[src/rtl/stb_sweep_pkg.sv]
// Shared types for the strobe delay sweep: controller states and the
// (delay, hits) point reported to firmware.
package stb_sweep_pkg;

    localparam int T_CNT_WIDTH = 32;
    localparam int CNT_WIDTH   = 16;

    typedef enum logic [1:0] {
        IDLE,
        ARM,
        COUNT,
        REPORT
    } state_t;

    typedef struct packed {
        logic [T_CNT_WIDTH-1:0] delay;
        logic [CNT_WIDTH-1:0]   hits;
    } point_t;

endpackage

[src/rtl/stb_sweep_delay_line.sv]
// Rising-edge detector on the incoming strobe plus a loadable countdown that
// emits a single registered pulse delay+1 cycles after the detected edge.
module stb_delay_line #(
    parameter int T_CNT_WIDTH = 32
) (
    input  logic                   clk_i,
    input  logic                   rst_i,
    input  logic                   stb,
    input  logic                   load,
    input  logic                   enable,
    input  logic [T_CNT_WIDTH-1:0] delay,
    output logic                   rise,
    output logic                   pulse,
    output logic                   overrun
);

    logic                   stb_q;
    logic                   pending;
    logic [T_CNT_WIDTH-1:0] cnt;

    assign rise    = stb & ~stb_q;
    assign overrun = rise & pending & enable;

    // Dropping enable (controller left COUNT) cancels any countdown in flight.
    always_ff @(posedge clk_i) begin
        if (rst_i) begin
            stb_q   <= 1'b0;
            pending <= 1'b0;
            pulse   <= 1'b0;
            cnt     <= '0;
        end else begin
            stb_q <= stb;
            if (load) begin
                cnt     <= delay;
                pending <= (delay != '0);
                pulse   <= (delay == '0);
            end else if (enable) begin
                pulse <= pending && (cnt == T_CNT_WIDTH'(1));
                if (pending) begin
                    cnt <= cnt - T_CNT_WIDTH'(1);
                    if (cnt == T_CNT_WIDTH'(1)) begin
                        pending <= 1'b0;
                    end
                end
            end else begin
                pending <= 1'b0;
                pulse   <= 1'b0;
            end
        end
    end

endmodule

[src/rtl/stb_sweep.sv]
// Sweeps a delayed copy of stb_gen's strobe across one period, counting
// comparator ones at each delay point and handing (delay, hits) to firmware.
module stb_sweep #(
    parameter int T_CNT_WIDTH = 32,
    parameter int CNT_WIDTH   = 16
) (
    input  logic                   clk_i,
    input  logic                   rst_i,
    input  logic                   start_i,
    input  logic                   stb_i,
    input  logic [T_CNT_WIDTH-1:0] stb_period_i,
    input  logic                   rdy_i,
    input  logic                   sig_i,
    input  logic [T_CNT_WIDTH-1:0] step_i,
    input  logic [CNT_WIDTH-1:0]   n_samples_i,
    output logic                   busy_o,
    output logic                   dstb_o,
    output logic                   pt_valid_o,
    input  logic                   pt_ready_i,
    output logic [T_CNT_WIDTH-1:0] pt_delay_o,
    output logic [CNT_WIDTH-1:0]   pt_hits_o,
    output logic                   done_o,
    output logic                   err_o
);

    import stb_sweep_pkg::*;

    state_t                 state;
    logic [T_CNT_WIDTH-1:0] period;
    logic [T_CNT_WIDTH-1:0] step;
    logic [T_CNT_WIDTH-1:0] delay;
    logic [CNT_WIDTH-1:0]   n_samples;
    logic [CNT_WIDTH-1:0]   hits;
    logic [CNT_WIDTH-1:0]   samples;
    logic [CNT_WIDTH-1:0]   samples_inc;
    logic [T_CNT_WIDTH:0]   next_delay;
    logic                   rise;
    logic                   pulse;
    logic                   overrun;
    logic                   load;
    logic                   enable;

    // One extra bit so the end-of-sweep compare never sees a wrapped delay.
    assign next_delay  = {1'b0, delay} + {1'b0, step};
    assign samples_inc = samples + CNT_WIDTH'(1);
    assign load        = (state == ARM) && rdy_i && rise;
    assign enable      = (state == COUNT) && rdy_i;

    assign dstb_o     = pulse;
    assign pt_delay_o = delay;
    assign pt_hits_o  = hits;

    stb_delay_line #(
        .T_CNT_WIDTH(T_CNT_WIDTH)
    ) u_delay_line (
        .clk_i   (clk_i),
        .rst_i   (rst_i),
        .stb     (stb_i),
        .load    (load),
        .enable  (enable),
        .delay   (delay),
        .rise    (rise),
        .pulse   (pulse),
        .overrun (overrun)
    );

    // Losing rdy_i in any active state means stb_gen restarted under us.
    always_ff @(posedge clk_i) begin
        if (rst_i) begin
            state      <= IDLE;
            period     <= '0;
            step       <= '0;
            delay      <= '0;
            n_samples  <= '0;
            hits       <= '0;
            samples    <= '0;
            busy_o     <= 1'b0;
            pt_valid_o <= 1'b0;
            done_o     <= 1'b0;
            err_o      <= 1'b0;
        end else begin
            done_o <= 1'b0;
            unique case (state)
                IDLE: begin
                    if (start_i) begin
                        if (rdy_i && (stb_period_i != '0) && (step_i != '0) && (n_samples_i != '0)) begin
                            period    <= stb_period_i;
                            step      <= step_i;
                            n_samples <= n_samples_i;
                            delay     <= '0;
                            hits      <= '0;
                            samples   <= '0;
                            err_o     <= 1'b0;
                            busy_o    <= 1'b1;
                            state     <= ARM;
                        end else begin
                            err_o <= 1'b1;
                        end
                    end
                end
                ARM: begin
                    if (!rdy_i) begin
                        err_o  <= 1'b1;
                        busy_o <= 1'b0;
                        state  <= IDLE;
                    end else if (rise) begin
                        state <= COUNT;
                    end
                end
                COUNT: begin
                    if (!rdy_i) begin
                        err_o  <= 1'b1;
                        busy_o <= 1'b0;
                        state  <= IDLE;
                    end else begin
                        if (overrun) begin
                            err_o <= 1'b1;
                        end
                        if (pulse) begin
                            hits    <= hits + CNT_WIDTH'(sig_i);
                            samples <= samples_inc;
                            if (samples_inc == n_samples) begin
                                pt_valid_o <= 1'b1;
                                state      <= REPORT;
                            end else begin
                                state <= ARM;
                            end
                        end
                    end
                end
                REPORT: begin
                    if (!rdy_i) begin
                        err_o      <= 1'b1;
                        busy_o     <= 1'b0;
                        pt_valid_o <= 1'b0;
                        state      <= IDLE;
                    end else if (pt_ready_i) begin
                        pt_valid_o <= 1'b0;
                        if (next_delay >= {1'b0, period}) begin
                            done_o <= 1'b1;
                            busy_o <= 1'b0;
                            state  <= IDLE;
                        end else begin
                            delay   <= next_delay[T_CNT_WIDTH-1:0];
                            hits    <= '0;
                            samples <= '0;
                            state   <= ARM;
                        end
                    end
                end
                default: state <= IDLE;
            endcase
        end
    end

endmodule
[config.mk]
export PLATFORM = asap7
export DESIGN_NAME = stb_sweep
export DESIGN_NICKNAME = d
export VERILOG_FILES = /design/src/rtl/stb_sweep_pkg.sv /design/src/rtl/stb_sweep_delay_line.sv /design/src/rtl/stb_sweep.sv
export SDC_FILE = /design/constraint.sdc
export NUM_CORES = 1
export LEC_CHECK = 0
export BUFFER_PORTS_ARGS = -buffer_cell BUFx4_ASAP7_75t_R
export CAP_MARGIN = 5
export CORE_ASPECT_RATIO = 0.9
export CORE_MARGIN = 1
export CORE_UTILIZATION = 55
export CORNER = BC
export CTS_CLUSTER_SIZE = 8
export DETAILED_ROUTE_END_ITERATION = 10
export PLACE_DENSITY = 0.87
export SETUP_SLACK_MARGIN = 10.0
export SKIP_LAST_GASP = 1
export SYNTH_ARGS = -nofsm -noshare
export SYNTH_HDL_FRONTEND = slang
export SYNTH_SLANG_ARGS = --single-unit
[constraint.sdc]
# times in ps, capacitances in fF
create_clock -name clk_i -period 395 [get_ports clk_i]
set_input_delay 19.75 -clock clk_i [delete_from_list [all_inputs] [get_ports clk_i]]
set_output_delay 19.75 -clock clk_i [all_outputs]
set_load 10 [all_outputs]
# ---- Word-level counts from Yosys, hierarchy flattened
# Index checks and enable logic that the tools add are counted.
dict set report word_totals {
  reg_bits 185
  in_bits 87
  out_inout_bits 53
  elab_cells 133
}
dict set report classes {
  n_addsub 4
  order_cmp 1
  n_eq_ne 20
  mux 57
  n_bitwise 7
  n_reduce_logical 29
}
# cell count
set op_table {}
lappend op_table {{$mux W32} 8}
lappend op_table {{$mux W16} 9}
lappend op_table {{$pmux W16 S3} 2}
lappend op_table {{$reduce_bool A32 Y1} 3}
lappend op_table {{$pmux W32 S2} 1}
lappend op_table {{$add A32 B32 Y33} 1}
lappend op_table {{$ge A33 B32 Y1} 1}
lappend op_table {{$eq A32 B1 Y1 const B} 1}
lappend op_table {{$logic_not A32 Y1} 1}
lappend op_table {{$sub A32 B1 Y32 const B} 1}
lappend op_table {{$mux W1} 24}
lappend op_table {{$mux W2} 9}
lappend op_table {{$add A16 B1 Y16} 1}
lappend op_table {{$add A16 B1 Y16 const B} 1}
lappend op_table {{$eq A16 B16 Y1} 1}
lappend op_table {{$ne A2 B2 Y1 const B} 8}
lappend op_table {{$reduce_bool A16 Y1} 1}
lappend op_table {{$reduce_and A5 Y1} 3}
lappend op_table {{$ne A3 B3 Y1 const B} 4}
lappend op_table {{$pmux W2 S4} 1}
lappend op_table {{$reduce_and A8 Y1} 1}
lappend op_table {{$reduce_bool A2 Y1} 4}
lappend op_table {{$logic_and A1 B1 Y1} 7}
lappend op_table {{$pmux W1 S3} 2}
lappend op_table {{14 further kinds} 23}

# ---- Longest topological paths before layout
# Gate-level depths: netlist of the first run.
dict set report depth {
  word_depth 7
  depth_mapped 16
  mapped_depth_nobuf 15
}

# ---- Hierarchy
# A second synthesis of the first run with hierarchy kept.
dict set report hier_totals {
  cells_unflattened 1719
  hier_area_um2 210.506
}
# module n_inst cells_per_inst area_each_um2 seq_area_each_um2
set modules_own_cells {}
lappend modules_own_cells {stb_sweep 1 1443 176.214 43.740}
lappend modules_own_cells {stb_delay_line 1 276 34.292 10.206}

# ---- Worst setup path before layout of the first run
# No wires, ideal clock.
dict set report synth_timing {
  path_kind {register to register}
  startpoint {register delay[1], in the netlist pt_delay_o[1]}
  endpoint {register hits[15], in the netlist pt_hits_o[15]}
  setup_time_ps 15.2
  arrival_ps 434.8
  required_ps 379.8
  slack_ps -55.0
  path_stages_with_launch 17
  n_path_buf 1
  synth_period_minus_slack_ps 450.0
  path_cell_list {DFFHQNx1 INVx1 FAx1 OAI21x1 AO221x2 AND4x2 OA21x2 AOI211x1 XNOR2x1 XOR2x2 AND5x1 AND4x1 AO221x1 AO211x2 AO21x2 BUFx3 OA211x2}
}
dict set report synth_via {
  elab_chain_len 4
}
# element line
set synth_rtl {}
lappend synth_rtl {{start, declared} stb_sweep.sv:31} ;# logic [T_CNT_WIDTH-1:0] delay;
lappend synth_rtl {{start signal, assigned} stb_sweep.sv:144} ;# delay <= next_delay[T_CNT_WIDTH-1:0];
lappend synth_rtl {{$add A32 B32 Y33} stb_sweep.sv:44} ;# assign next_delay = {1'b0, delay} + {1'b0, step};
lappend synth_rtl {{$ge A33 B32 Y1} stb_sweep.sv:139} ;# if (next_delay >= {1'b0, period}) begin
lappend synth_rtl {{$ne A2 B2 Y1 (no line)} -}
lappend synth_rtl {{$reduce_and A8 Y1 (no line)} -}
lappend synth_rtl {{end signal, assigned} stb_sweep.sv:120} ;# hits <= hits + CNT_WIDTH'(sig_i);
lappend synth_rtl {{end, declared} stb_sweep.sv:33} ;# logic [CNT_WIDTH-1:0] hits;
# No other way between the ends.
# A chain may end at the register's enable or synchronous reset.

# ---- Final worst setup path of the first run
dict set report layout_timing {
  startpoint {register delay[1], in the netlist pt_delay_o[1]}
  endpoint {register samples[6]}
}
dict set report layout_via {
  elab_chain_len 4
}
# element line
set layout_rtl {}
lappend layout_rtl {{$add A32 B32 Y33} stb_sweep.sv:44}
lappend layout_rtl {{$ge A33 B32 Y1} stb_sweep.sv:139}
lappend layout_rtl {{$ne A2 B2 Y1 (no line)} -}
lappend layout_rtl {{$reduce_and A8 Y1 (no line)} -}
lappend layout_rtl {{end signal, assigned} stb_sweep.sv:121} ;# samples <= samples_inc;
lappend layout_rtl {{end, declared} stb_sweep.sv:34} ;# logic [CNT_WIDTH-1:0] samples;
# No other way between the ends.

==> results.toml, run 1 <==
[synth]
synthFlopType = "DFFHQNx1"
synth-async-reset-ratio_pct = 0
syn_area_sq_um = 195.1
synth_cells = 1596
synth_seq_cells = 185
synthDistinctLibCells = 47
syn_area_per_cell_sq_um = 0.1222
yosysSeqAreaShare_pct = 27.65
yosysWarnings = 1
syn_nets = 1684

[sta]
fin_crit_sh_pct = 105.0
tightest_slew_ps = 243.7
clock_skew_ps = 7.881
final.min_clock_period_ps = 414.6
setup_tns_ps = -1019
rsz0062_at_grt = "true"
slew_viol_final = 0
holdWs_ps = 2.866
hold_viol = 0
fmax_mhz = 2412
setup_violations = 66
setup_slack_ps = -19.56
relSlewSlack_pct = 23.84

[floorplan]
dieHeight_microns = 19.87
dieArea_sq_um = 434.2
initial_utilization_pct = 56.10
num_io_pins = 140
rows = 65
fp.dieW_microns = 21.85
core_area_sq_um = 347.8

[clocking]
cts_made_buffers = 17
numClockSinks = 185
clockRootBuffer = "BUFx4"
clockBufferDepth = 2
clk_pin_slew_worst_paths_ps = 17
cts_tree = "built"
cts-htree-levels = 4
clock_latency_ps = 70

[route]
routedWlPerCell_microns = 2.508
postRouteAntennaNets = 0
routed_wl_microns = 5471
drc = 0
viasPerCell = 8.274
dr.pass1.iters = 5
num_vias = 18050
detailedRoute.firstIterationViolations = 454

[worst_setup_path]
cp.required_ps = 454
arrival_ps = 474
cp_top_family = "compound AO/OA/AOI/OAI gates"
worstSetupPathType = "flop to flop"
worstPathCellList = "INVx3, FAx1, OAI21x1, AO221x2, AND4x2, OA21x2, BUFx3, OR4x1, AND4x1, AND5x1, AND3x1, AO21x1, AO221x1, AO211x2, AO21x2, BUFx6f, AO21x1"
start_kind = "flop"
rr_worst_depth = 17
crit_path_top_delay_cell = "DFFHQNx1"
worst_path_largest_cell_delay_ps = 44
cp_num_buf_inv = 3
critPathMaxFanout = 7
cp.depth = 17
cp_common_cell = "AO21x1"
worst_setup_path_end_kind = "flop"

[status]
violations = "negative setup slack"
outcome = "finished with violations"

[final_layout]
nNetsFinal = 2126
layout-drive-gt1-share_pct = 52.32
multiInputGateArea_sq_um = 127.5
area_delta_synth_final_pct = 24.68
final-seq-area_sq_um = 53.95
antenna_cells = 0
fillers = 1483

[placement]
gp_congestion = 0.6508
dp_hpwl_microns = 3776
io_buffers = 139

[min_path]
holdPathStages = 4
hp-class = "input pin to flop"

[global_routing]
grt_overflow = 0
grt_util_m3_pct = 30.89
track_usage_pct = 14.93
grt-busiest-layer = "M2"
grt.m4_usage_pct = 4.668
grt_pass1_wl_microns = 8287
m2_usage_pct = 32.62
grt_pass1_vias = 16210
grt_max_degree = 92

[run]
drv_cap = 0

[power]
vdd_ir_drop_max_uv = 3509
p_leak_nw = 179.3
p_per_area_nw_per_um2 = 8623
## stage by stage
| step | power (mW) | setup slack, ps | utilization (%) | cell area (sq um) | std cells |
|---|---|---|---|---|---|
| floorplan | 1.275 | -23.56 | - | 195.4 | 1596 |
| global route | 2.132 | -27.01 | 69.94 | 243.3 | 2181 |
| detailed placement | 1.395 | -17.21 | 62.92 | 218.8 | 1907 |
| CTS | 2.071 | -13.07 | 69.42 | 241.4 | 2158 |
| global placement | 1.389 | -14.48 | 62.92 | 218.8 | 1907 |
| finish | 2.098 | -19.56 | 69.94 | 243.3 | 2181 |
## cell usage after synthesis (all sizes together) (2+ instances only)
| cell type | n | area share, % |
|---|---|---|
| AOI21 | 22 | 1.3 |
| OA211 | 145 | 8.7 |
| OR5 | 12 | 0.72 |
| DFFHQN | 185 | 28 |
| OAI22 | 5 | 0.37 |
| AO22 | 10 | 0.67 |
| OR2 | 49 | 2.2 |
| BUF | 111 | 4.6 |
| INV | 121 | 2.7 |
| AOI211 | 8 | 0.72 |
| NOR2 | 117 | 5.2 |
| OA21 | 67 | 3.5 |
| NOR3 | 3 | 0.25 |
| OAI21 | 32 | 1.9 |
| XNOR2 | 47 | 3.9 |
| OR4 | 31 | 1.6 |
| XOR2 | 54 | 4.4 |
| AO21 | 133 | 6.2 |
| MAJ | 18 | 1.2 |
| AND4 | 51 | 2.7 |
| NAND2 | 130 | 5.8 |
| AO221 | 20 | 1.5 |
| OR3 | 37 | 1.7 |
| AOI22 | 4 | 0.30 |
| NAND3 | 3 | 0.25 |
| OA222 | 11 | 0.99 |
| AO32 | 32 | 1.9 |
| OA22 | 4 | 0.30 |
| AO211 | 2 | 0.24 |
| AND5 | 13 | 0.87 |
| AND3 | 52 | 2.3 |
| AND2 | 62 | 2.8 |
## state kept, by name, indices dropped and copies added, names as in the netlist, 2 cells and up
signal,flops
period,32
u_delay_line.cnt,32
pt_delay_o,32
pt_hits_o,16
samples,16
state,2
step,32
n_samples,16
## cell families after synthesis
logic type / count (synthesis) / synth area share (%)
simple gates: 560 / 26.44
flops: 185 / 27.65
fa+ha+maj: 19 / 1.315
buf+inv: 232 / 7.301
compound gates: 499 / 28.97
xor+xnor: 101 / 8.325
## layout by cell type, fill, tap and decap left out, types with 10 or more instances in the layout
cell type / n
BUFx6f: 20
OA211x2: 145
DFFHQNx1: 185
XNOR2x2: 45
OR5x1: 12
OA21x2: 67
AOI21x1: 22
OAI21x1: 32
AO21x2: 33
NAND2x1: 129
AND4x1: 48
OR3x1: 37
AND5x1: 10
INVx1: 118
AND3x1: 52
BUFx3: 143
BUFx4: 140
OR2x2: 49
AND2x2: 61
BUFx2: 231
BUFx10: 16
OR4x1: 30
AO221x1: 16
AO21x1: 101
MAJx2: 18
OA222x2: 11
XOR2x2: 53
NOR2x1: 117
AO32x1: 32
## what timing repair did
item,4_1_cts,5_1_grt
endpoints found under the hold margin,89,20
hold buffers,211,20
cloned,2,0
pin swaps,12,6
setup buffers,6,3
setup endpoints to repair,66,67
gates resized for setup,6,3
## per-layer routing
metal / part of all wire (%) / wire length [microns] / vias to the layer above
M1: - / - / 6624
M4: 14 / 780 / 239
M5: 4.2 / 232 / 6
M3: 49 / 2684 / 1666
M7: 0 / 0 / -
M6: 0.073 / 4 / 2
M2: 32 / 1769 / 9509
## power breakdown
group | total (mW) | internal [mW] | switching (mW) | leakage (nW)
logic | 0.653 | 0.348 | 0.305 | 144
clock network | 0.638 | 0.310 | 0.328 | 5.00
registers | 0.807 | 0.762 | 0.0445 | 30.3
## worst register-to-register path, stage by stage (launching register included)
cell and delay [ps]:
DFFHQNx1 44, INVx3 10, FAx1 20, OAI21x1 11, AO221x2 29, AND4x2 34, OA21x2 22, BUFx3 13
OR4x1 12, AND4x1 22, AND5x1 33, AND3x1 21, AO21x1 14, AO221x1 26, AO211x2 27, AO21x2 31
BUFx6f 20, AO21x1 14
## path summary, 6_finish.rpt
path | from | end | slack, ps
setup reg to reg | pt_delay_o[1] | samples[6] | -20
hold / removal | step_i[5] | step[5] | 3
setup / recovery | pt_delay_o[1] | samples[6] | -20
hold reg to reg | u_delay_line.cnt[23] | u_delay_line.cnt[23] | 45
## layout make-up
cell class,count,area share [%]
multi-input combinational,1180,52.41
sequential,185,22.18
timing repair buffer,533,19.10
inverter,121,2.200
clock buffer,19,1.612
tap,130,1.558
clock inverter,13,0.9470
No activity file was read; power rests on OpenSTA's default activity.
==> inputs of run 2 (changes only) <==
--- a/config.mk
+++ b/config.mk
@@ -11,9 +11,11 @@
 export CORE_MARGIN = 1
 export CORE_UTILIZATION = 55
 export CORNER = BC
+export CTS_BUF_LIST = BUFx8_ASAP7_75t_R
 export CTS_CLUSTER_SIZE = 8
 export DETAILED_ROUTE_END_ITERATION = 10
 export PLACE_DENSITY = 0.87
+export RECOVER_POWER = 25
 export SETUP_SLACK_MARGIN = 10.0
 export SKIP_LAST_GASP = 1
 export SYNTH_ARGS = -nofsm -noshare
==> run 2 against run 1 <==
Wire length fell by 5.4%. Fmax rose by 0.54%. Flip-flop and latch count did not move. First-iteration DRC count rose by 0.22%. The flow still finishes with violations (negative setup slack).
==> results.toml, run 2 (same netlist as run 1, synthesis figures left out) <==
[min_path]
hold_end = "step[8]"
hp-class = "input pin to flop"
holdPathStages = 3
hp-start = "step_i[8]"

[run]
drv_cap = 0

[route]
viasPerCell = 8.372
detailedRoute.firstIterationViolations = 455
postRouteAntennaNets = 0
drc = 0
routed_wl_microns = 5178
num_vias = 17210
routedWlPerCell_microns = 2.518
dr.pass1.iters = 6

[floorplan]
dieHeight_microns = 19.87
initial_utilization_pct = 56.10
dieArea_sq_um = 434.2
core_area_sq_um = 347.8
num_io_pins = 140
rows = 65
fp.dieW_microns = 21.85

[worst_setup_path]
cp_top_family = "compound AO/OA/AOI/OAI gates"
cp.required_ps = 439
reg2reg_to = "pt_delay_o[7]"
arrival_ps = 456
start_kind = "flop"
worst_setup_path_end_kind = "flop"
timing.rr.start = "pt_delay_o[1]"
ff2ff_setup_slack_ps = -17
worst_path_largest_cell_delay_ps = 46
rr_worst_depth = 16
worstSetupPathType = "flop to flop"
crit_path_top_delay_cell = "DFFHQNx1"
cp_num_buf_inv = 2
worstPathCellList = "INVx3, FAx1, OAI21x1, AO221x2, AND4x2, OA211x2, OA33x2, AND2x4, XOR2x2, OA211x2, AO221x1, AO221x1, AO21x2, OAI21x1, BUFx6f, AO21x2"
critPathMaxFanout = 18
startpoint = "pt_delay_o[1]"

[status]
violations = "negative setup slack"
outcome = "finished with violations"

[final_layout]
postLayoutCoreUtil_pct = 66.83
fillers = 1626
antenna_cells = 0
most-common-layout-cells = "185 x DFFHQNx1, 148 x BUFx2, 145 x OA211x2, 130 x BUFx3, 128 x NAND2x1"
stdcell_area_sq_um = 232.4
mostFrequentLayoutCell = "DFFHQNx1"
instances_no_fill = 2056
layout-drive-gt1-share_pct = 49.27
nNetsFinal = 2001
area_delta_synth_final_pct = 19.14

[sta]
fmax_mhz = 2425
tightest_slew_ps = 214.7
fin_crit_sh_pct = 104.4
setup_slack_ps = -17.34
setup_violations = 65
rsz0062_at_grt = "true"
slew_viol_final = 0
hold_viol = 0
clock_skew_ps = 7.114
final.min_clock_period_ps = 412.3
relSlewSlack_pct = 32.91

[placement]
place_ws_ps = -17.21
gp_congestion = 0.6508
dp_hpwl_microns = 3776
place_inst = 1907
placedInstanceArea_sq_um = 218.8
io_buffers = 139

[power]
vdd_ir_drop_max_uv = 3699
p_per_area_nw_per_um2 = 8487
p_leak_nw = 170.7
fin_total_pwr_mw = 1.973

[clocking]
cts-htree-levels = 4
numClockSinks = 185
clockBufferDepth = 2
clockRootBuffer = "BUFx8"
cts_made_buffers = 17
cts_tree = "built"
clock_latency_ps = 56
clk_pin_slew_worst_paths_ps = 20

[global_routing]
grt_overflow = 0
grt_max_degree = 92
grt_pass1_wl_microns = 7899
track_usage_pct = 14.26
grt_pass1_vias = 15350
run 2: cell types whose count changed in the layout (fill, tap and decap cells not counted):
cell	change
INVx4	+1
BUFx24	-1
BUFx4f	-1
BUFx8	+18
NAND2x1	-1
BUFx10	-16
BUFx4	-29
BUFx6f	-1
BUFx2	-83
NAND2x2	+1
BUFx3	-13
run 2: stage by stage:
| step | hold slack (ps) | TNS [ps] |
|---|---|---|
| 5_1_grt | 0.1740 | -1322 |
| 3_3_place_gp | 43.19 | -554.9 |
| 2_1_floorplan | 22.71 | -1357 |
| 4_1_cts | 0.3624 | -463.5 |
| 6_report | 2.023 | -786.8 |
| 3_5_place_dp | 43.34 | -745.3 |
run 2: timing repair:
action | CTS | global route
setup buffers | 8 | 1
gates resized for setup | 6 | 5
endpoints found under the hold margin | 85 | 0
gates cloned | 2 | 0
endpoints found under the setup margin | 66 | 67
hold buffers | 106 | 0
pin swaps | 14 | 2
run 2: how the worst max path moves through the flow:
stage	end	depth (start not counted)
4_1_cts	pt_delay_o[20]	16
5_1_grt	samples[6]	16
6_report	pt_delay_o[7]	16
2_1_floorplan	pt_delay_o[17]	16
3_3_place_gp	samples[10]	16
3_5_place_dp	samples[1]	16
run 2: layer usage:
| layer | wire length [microns] | track usage (%) | up-vias |
|---|---|---|---|
| M7 | 1 | 0 | - |
| M6 | 1 | 0 | 2 |
| M5 | 178 | 3.456 | 6 |
| M4 | 742 | 4.312 | 182 |
| M3 | 2508 | 28.92 | 1514 |
| M2 | 1746 | 32.52 | 9136 |
| M1 | - | - | 6372 |
run 2: area by class of cell:
type	instances	area, sq um	area share (%)
inverters	121	5.351	2.302
well taps	130	3.791	1.631
repair buffers	408	36.26	15.60
multi-input cells	1180	127.6	54.88
clock inverters	14	2.391	1.029
flip-flops and latches	185	53.95	23.21
clock buffers	18	3.149	1.355
run 2: where the power goes:
group / switching (mW) / total (mW) / internal [mW]
clock network: 0.316 / 0.554 / 0.238
logic: 0.293 / 0.614 / 0.322
registers: 0.0437 / 0.805 / 0.761
total: 0.652 / 1.97 / 1.32
run 2: tightest hold or removal path: stages:
cell and delay [ps]:
BUFx2 10, BUFx4 17, OA211x2 21
